--- config.mk ---
export PLATFORM = ihp-sg13g2
export DESIGN_NAME = game_round_ctrl
export DESIGN_NICKNAME = d
export VERILOG_FILES = /design/src/rtl/game_round_ctrl_pkg.sv /design/src/rtl/game_round_ctrl_digit_match.sv /design/src/rtl/game_round_ctrl.sv
export SDC_FILE = /design/constraint.sdc
export NUM_CORES = 1
export LEC_CHECK = 0
export ABC_AREA = 0
export BUFFER_PORTS_ARGS = -buffer_cell sg13g2_buf_2
export CAP_MARGIN = 0
export CORE_MARGIN = 25
export CORE_UTILIZATION = 57
export DETAILED_ROUTE_END_ITERATION = 10
export GPL_TIMING_DRIVEN = 0
export PLACE_DENSITY = 0.83
export SYNTH_ARGS = -nofsm -noshare
export SYNTH_HDL_FRONTEND = slang
export SYNTH_SLANG_ARGS = --single-unit
--- constraint.sdc ---
create_clock -name clk -period 2.1 [get_ports clk]
set_input_delay 0.42 -clock clk [delete_from_list [all_inputs] [get_ports clk]]
set_output_delay 0.42 -clock clk [all_outputs]
set_load 0.02 [all_outputs]
--- src/rtl/game_round_ctrl_pkg.sv ---
// Shared definitions for the guess-and-score round controller: state encoding,
// code geometry and the default number of guesses per round.
package game_pkg;

  typedef enum logic [1:0] {
    ST_SET   = 2'd0,
    ST_PLAY  = 2'd1,
    ST_SCORE = 2'd2,
    ST_DONE  = 2'd3
  } state_e;

  localparam int unsigned DIGIT_W       = 4;
  localparam int unsigned DIGITS        = 4;
  localparam int unsigned CODE_W        = DIGITS * DIGIT_W;
  localparam int unsigned MAX_TRIES_DEF = 17;

endpackage

--- src/rtl/game_round_ctrl_digit_match.sv ---
// Scores one guess digit against the whole secret: exact hit at the same
// position, otherwise a hit at any other position counts as misplaced.
module digit_match
  import game_pkg::*;
(
  input  logic [DIGIT_W-1:0] guess_digit_i,
  input  logic [1:0]         idx_i,
  input  logic [CODE_W-1:0]  secret_i,
  output logic               exact_o,
  output logic               misplaced_o
);

  logic any_other;

  always_comb begin
    any_other = 1'b0;
    for (int unsigned j = 0; j < DIGITS; j++) begin
      if ((j != 32'(idx_i)) && (secret_i[j*DIGIT_W +: DIGIT_W] == guess_digit_i)) begin
        any_other = 1'b1;
      end
    end
  end

  assign exact_o     = (secret_i[{idx_i, 2'b00} +: DIGIT_W] == guess_digit_i);
  // Exact wins so a digit never contributes to both counters.
  assign misplaced_o = any_other && !exact_o;

endmodule

--- src/rtl/game_round_ctrl.sv ---
// Round controller: holds a secret code, scores guesses one digit per cycle
// through a shared matcher, and tracks attempts up to a win or loss.
module game_round_ctrl
  import game_pkg::*;
#(
  parameter int unsigned MAX_TRIES = MAX_TRIES_DEF,
  parameter int unsigned DIGITS    = game_pkg::DIGITS
) (
  input  logic                      clk,
  input  logic                      rst,
  input  logic                      secret_load,
  input  logic [DIGITS*DIGIT_W-1:0] secret_in,
  input  logic                      start,
  input  logic                      guess_valid,
  input  logic [DIGITS*DIGIT_W-1:0] guess,
  output logic                      guess_ready,
  output logic                      score_valid,
  output logic [2:0]                a_cnt,
  output logic [2:0]                b_cnt,
  output logic [4:0]                attempts,
  output logic [1:0]                state,
  output logic                      win,
  output logic                      lose
);

  localparam logic [4:0] MAX_A = 5'(MAX_TRIES);

  state_e                    state_q, state_d;
  logic [DIGITS*DIGIT_W-1:0] secret_q, guess_q;
  logic                      secret_ok_q;
  logic [1:0]                idx_q;
  logic [2:0]                acc_a_q, acc_b_q, a_cnt_q, b_cnt_q;
  logic [4:0]                att_q;
  logic                      win_q, lose_q, sv_q;

  logic                      exact, misplaced, last_digit;
  logic [2:0]                a_fin, b_fin;
  logic [4:0]                att_inc;

  digit_match u_match (
    .guess_digit_i (guess_q[{idx_q, 2'b00} +: DIGIT_W]),
    .idx_i         (idx_q),
    .secret_i      (secret_q),
    .exact_o       (exact),
    .misplaced_o   (misplaced)
  );

  assign a_fin      = acc_a_q + 3'(exact);
  assign b_fin      = acc_b_q + 3'(misplaced);
  assign att_inc    = (att_q == MAX_A) ? att_q : att_q + 5'd1;
  assign last_digit = (state_q == ST_SCORE) && (idx_q == 2'd0);

  always_ff @(posedge clk or posedge rst) begin
    if (rst) state_q <= ST_SET;
    else     state_q <= state_d;
  end

  always_comb begin
    state_d = state_q;
    case (state_q)
      ST_SET:   if (!secret_load && start && secret_ok_q) state_d = ST_PLAY;
      ST_PLAY:  if (guess_valid) state_d = ST_SCORE;
      ST_SCORE: begin
        if (last_digit) begin
          if (a_fin == 3'd4 || att_inc == MAX_A) state_d = ST_DONE;
          else                                   state_d = ST_PLAY;
        end
      end
      ST_DONE:  if (start) state_d = ST_SET;
      default:  state_d = ST_SET;
    endcase
  end

  always_comb begin
    guess_ready = (state_q == ST_PLAY);
    state       = state_q;
    score_valid = sv_q;
    a_cnt       = a_cnt_q;
    b_cnt       = b_cnt_q;
    attempts    = att_q;
    win         = win_q;
    lose        = lose_q;
  end

  always_ff @(posedge clk or posedge rst) begin
    if (rst) begin
      secret_q    <= '0;
      secret_ok_q <= 1'b0;
      guess_q     <= '0;
      idx_q       <= '0;
      acc_a_q     <= '0;
      acc_b_q     <= '0;
      a_cnt_q     <= '0;
      b_cnt_q     <= '0;
      att_q       <= '0;
      win_q       <= 1'b0;
      lose_q      <= 1'b0;
      sv_q        <= 1'b0;
    end else begin
      sv_q <= 1'b0;
      case (state_q)
        ST_SET: begin
          if (secret_load) begin
            secret_q    <= secret_in;
            secret_ok_q <= 1'b1;
          end else if (start && secret_ok_q) begin
            att_q   <= '0;
            a_cnt_q <= '0;
            b_cnt_q <= '0;
          end
        end
        ST_PLAY: begin
          if (guess_valid) begin
            guess_q <= guess;
            acc_a_q <= '0;
            acc_b_q <= '0;
            idx_q   <= 2'd3;
          end
        end
        ST_SCORE: begin
          // The final digit's contribution goes straight to the outputs.
          if (last_digit) begin
            a_cnt_q <= a_fin;
            b_cnt_q <= b_fin;
            att_q   <= att_inc;
            sv_q    <= 1'b1;
            win_q   <= (a_fin == 3'd4);
            lose_q  <= (a_fin != 3'd4) && (att_inc == MAX_A);
          end else begin
            acc_a_q <= a_fin;
            acc_b_q <= b_fin;
            idx_q   <= idx_q - 2'd1;
          end
        end
        ST_DONE: begin
          if (start) begin
            win_q       <= 1'b0;
            lose_q      <= 1'b0;
            a_cnt_q     <= '0;
            b_cnt_q     <= '0;
            att_q       <= '0;
            secret_ok_q <= 1'b0;
          end
        end
        default: ;
      endcase
    end
  end

endmodule

==> results.cfg <==
[floorplanning]
die_h_um = 149.6
taps = 0
placeableCoreArea_um2 = 9344
row_count = 25
dieArea_um2 = 22380
die_w_um = 149.6
start_util_pct = 60.50
io_pins = 54

[detailed_routing]
drt-total-wl_um = 10740
wl_metal3_um = 4743
wl_metal2_um = 5586
drt-initial-drc-count = 113
first_pass_iters = 4
postRouteAntennaNets = 0
dr_total_vias = 2413
viasPerCell = 6.235
wl_per_cell_um = 27.75
drc = 0
dr.max_layer_used = Metal4
routed-wl-metal4_um = 408

[min_path]
whs_endpoint = secret_q[15]
hp-start = secret_in[15]
hold_depth = 2
hp-class = in -> reg

[outcome]
violations = fanout limit
outcome = finished, violations left

[setup_path]
worstPathMaxFanout = 8
worst_r2r_path_depth = 11
endpoint_kind = flip-flop
critPathArrivalTime_ns = 2.17
critical_path_class = reg -> reg
r2r_end = acc_b_q[2]
start_kind = flip-flop
crit_required_ns = 2.30
regToRegSetupSlack_ns = 0.13
r2r_start = idx_q[0]

[placement]
dp_hpwl_um = 8412
dpl-instance-area_um2 = 6272
io_buffers = 53
globalplace.congestion = 0.5115

[final_layout]
layout_common_cells = 57 x dfrbpq_1, 53 x buf_2, 37 x mux2_1
fin_area_um2 = 6760
layout-drive-gt1-share_pct = 20.16
nets = 419
fillers = 389
diodes = 0
final_common_cell = dfrbpq_1
area_growth_pct = 19.58
post-route-util_pct = 72.35

[synthesis]
synthSimpleGateAreaFrac_pct = 14.38
synthFlopType = dfrbpq_1
avgSynthCellArea_um2 = 19.84
synth_comb_area_leader = multiplexers
synth_cells = 285
synth_xor_xnor_area_share_pct = 7.703
synth_warnings = 1
synth_cell_types = 30
synth-seq-area-share_pct = 49.39
ys_seq_elements = 57
synth-compound-area-share_pct = 6.541
synthMuxAreaShare_pct = 17.27
syn_nets = 322
netlist_area_um2 = 5654

[timing]
drv_slew = 0
worst_pin_slew_ns = 0.4084
clock.fmax_mhz = 507.8
rsz0062_at_grt = no
hold_violations = 0
holdWs_ns = 0.2770
drv_fanout = 1
timing.final.crit_share_pct = 93.77
post-route-min-period_ns = 1.969
setup_viol = 0
fin_skew_ns = 0.006397
slew_headroom_pct = 83.71

[clocking]
cts_max_path_buffers = 2
root_buffer = buf_4
cts_made_buffers = 17
clkTransAtPathRegs_ns = 0.03
cts.sinks = 57
tritoncts = built
clock_latency_ns = 0.33
htreeDepth = 4

[pwr]
powerDensity_nw_per_um2 = 746.8
finalPower_mw = 5.048
peakVddDrop_v = 0.008230
p_leak_nw = 216.5

[run]
maxCapViolCount = 0

[global_routing]
grt_pass1_wl_um = 16980
grt_use_total_pct = 6.922
grt_max_degree = 17
grt_pass1_vias = 2559
overflow = 0
antenna_found_initial = 0
synthesized netlist by cell type (3+ instances only):
cell	count	area share (%)
dfrbpq_1	57	49
mux2_1	37	12
nand2_1	24	3.1
o21ai_1	18	2.9
xnor2_1	18	4.6
nand3_1	15	2.4
inv_1	13	1.3
xor2_1	12	3.1
nor2_1	11	1.4
a22oi_1	10	1.9
buf_1	10	1.3
mux4_1	8	5.4
and2_1	7	1.1
nand4_1	7	1.3
or4_1	6	1.5
a21oi_1	5	0.80
nor2b_1	4	0.64
nor4_1	4	0.77
a21o_1	3	0.67
buf_8	3	1.3
area by class of cell:
type	count	area [um2]	share of cell area [%]
Sequential cell	57	2792	41.30
Clock inverter	7	38.10	0.5636
Inverter	14	78.02	1.154
Multi-Input combinational cell	200	2602	38.49
Timing Repair Buffer	78	669.5	9.903
Buffer	14	188.7	2.791
Clock buffer	17	391.9	5.797
timing repair:
| action | 4_1_cts | 5_1_grt |
|---|---|---|
| resized for setup | 1 | 3 |
| endpoints found under the setup margin | 13 | 10 |
| pin swaps | 0 | 1 |
| setup buffers | 0 | 6 |
| hold buffers | 0 | 0 |
worst max path at each step:
stage               slack (ns)  cells after the start     endpoint  startpoint
global route              0.03                     13  attempts[4]    idx_q[1]
finish                    0.13                     11   acc_b_q[2]    idx_q[0]
global placement           0.1                      2     b_cnt[1]         rst
floorplan                 0.47                      1     a_cnt[0]         rst
CTS                       0.04                     10     state[1]    idx_q[0]
detailed placement       -0.12                     10     state[1]    idx_q[0]
where the power goes:
part / total (mW) / internal, mW / switching [mW]
combinational: 1.87 / 0.988 / 0.885
clock: 0.891 / 0.582 / 0.309
sequential: 2.28 / 2.02 / 0.259
routing by layer:
layer | global-route usage, % | vias up
Metal5 | 0 | -
Metal4 | 0 | 0
Metal2 | 17.72 | 1066
Metal1 | - | 1275
Metal3 | 10.76 | 72
worst max-delay path: stages (launching register included):
cell and delay, ns:
dfrbpq_1 0.26, buf_16 0.11, buf_4 0.15, mux4_1 0.33, buf_1 0.12, xor2_1 0.10, or4_1 0.18, and4_1 0.10
buf_1 0.08, buf_1 0.15, o21ai_1 0.15, nand3_1 0.11
flip-flops by register name, indices dropped and copies added, names as in the netlist:
register	cells
lose	1
guess_q	16
idx_q	2
acc_b_q	3
score_valid	1
secret_ok_q	1
b_cnt	3
a_cnt	3
secret_q	16
attempts	5
state	2
win	1
acc_a_q	3
per-stage QoR:
step,std cells,TNS (ns),setup slack [ns]
2_1_floorplan,285,0,0.4729
3_3_place_gp,338,0,0.09826
3_5_place_dp,357,-0.6451,-0.1213
4_1_cts,381,0,0.03753
5_1_grt,387,0,0.03339
6_report,387,0,0.1308
kinds of logic (layout without fill, tap and decap cells):
logic type             after synthesis  count (layout)
AND/OR/NAND/NOR                     88              88
flip-flops                          57              57
multiplexers                        45              45
AO/OA/AOI/OAI                       37              37
XOR/XNOR                            30              30
buffers and inverters               28             130
(Power assumes the default switching activity.)
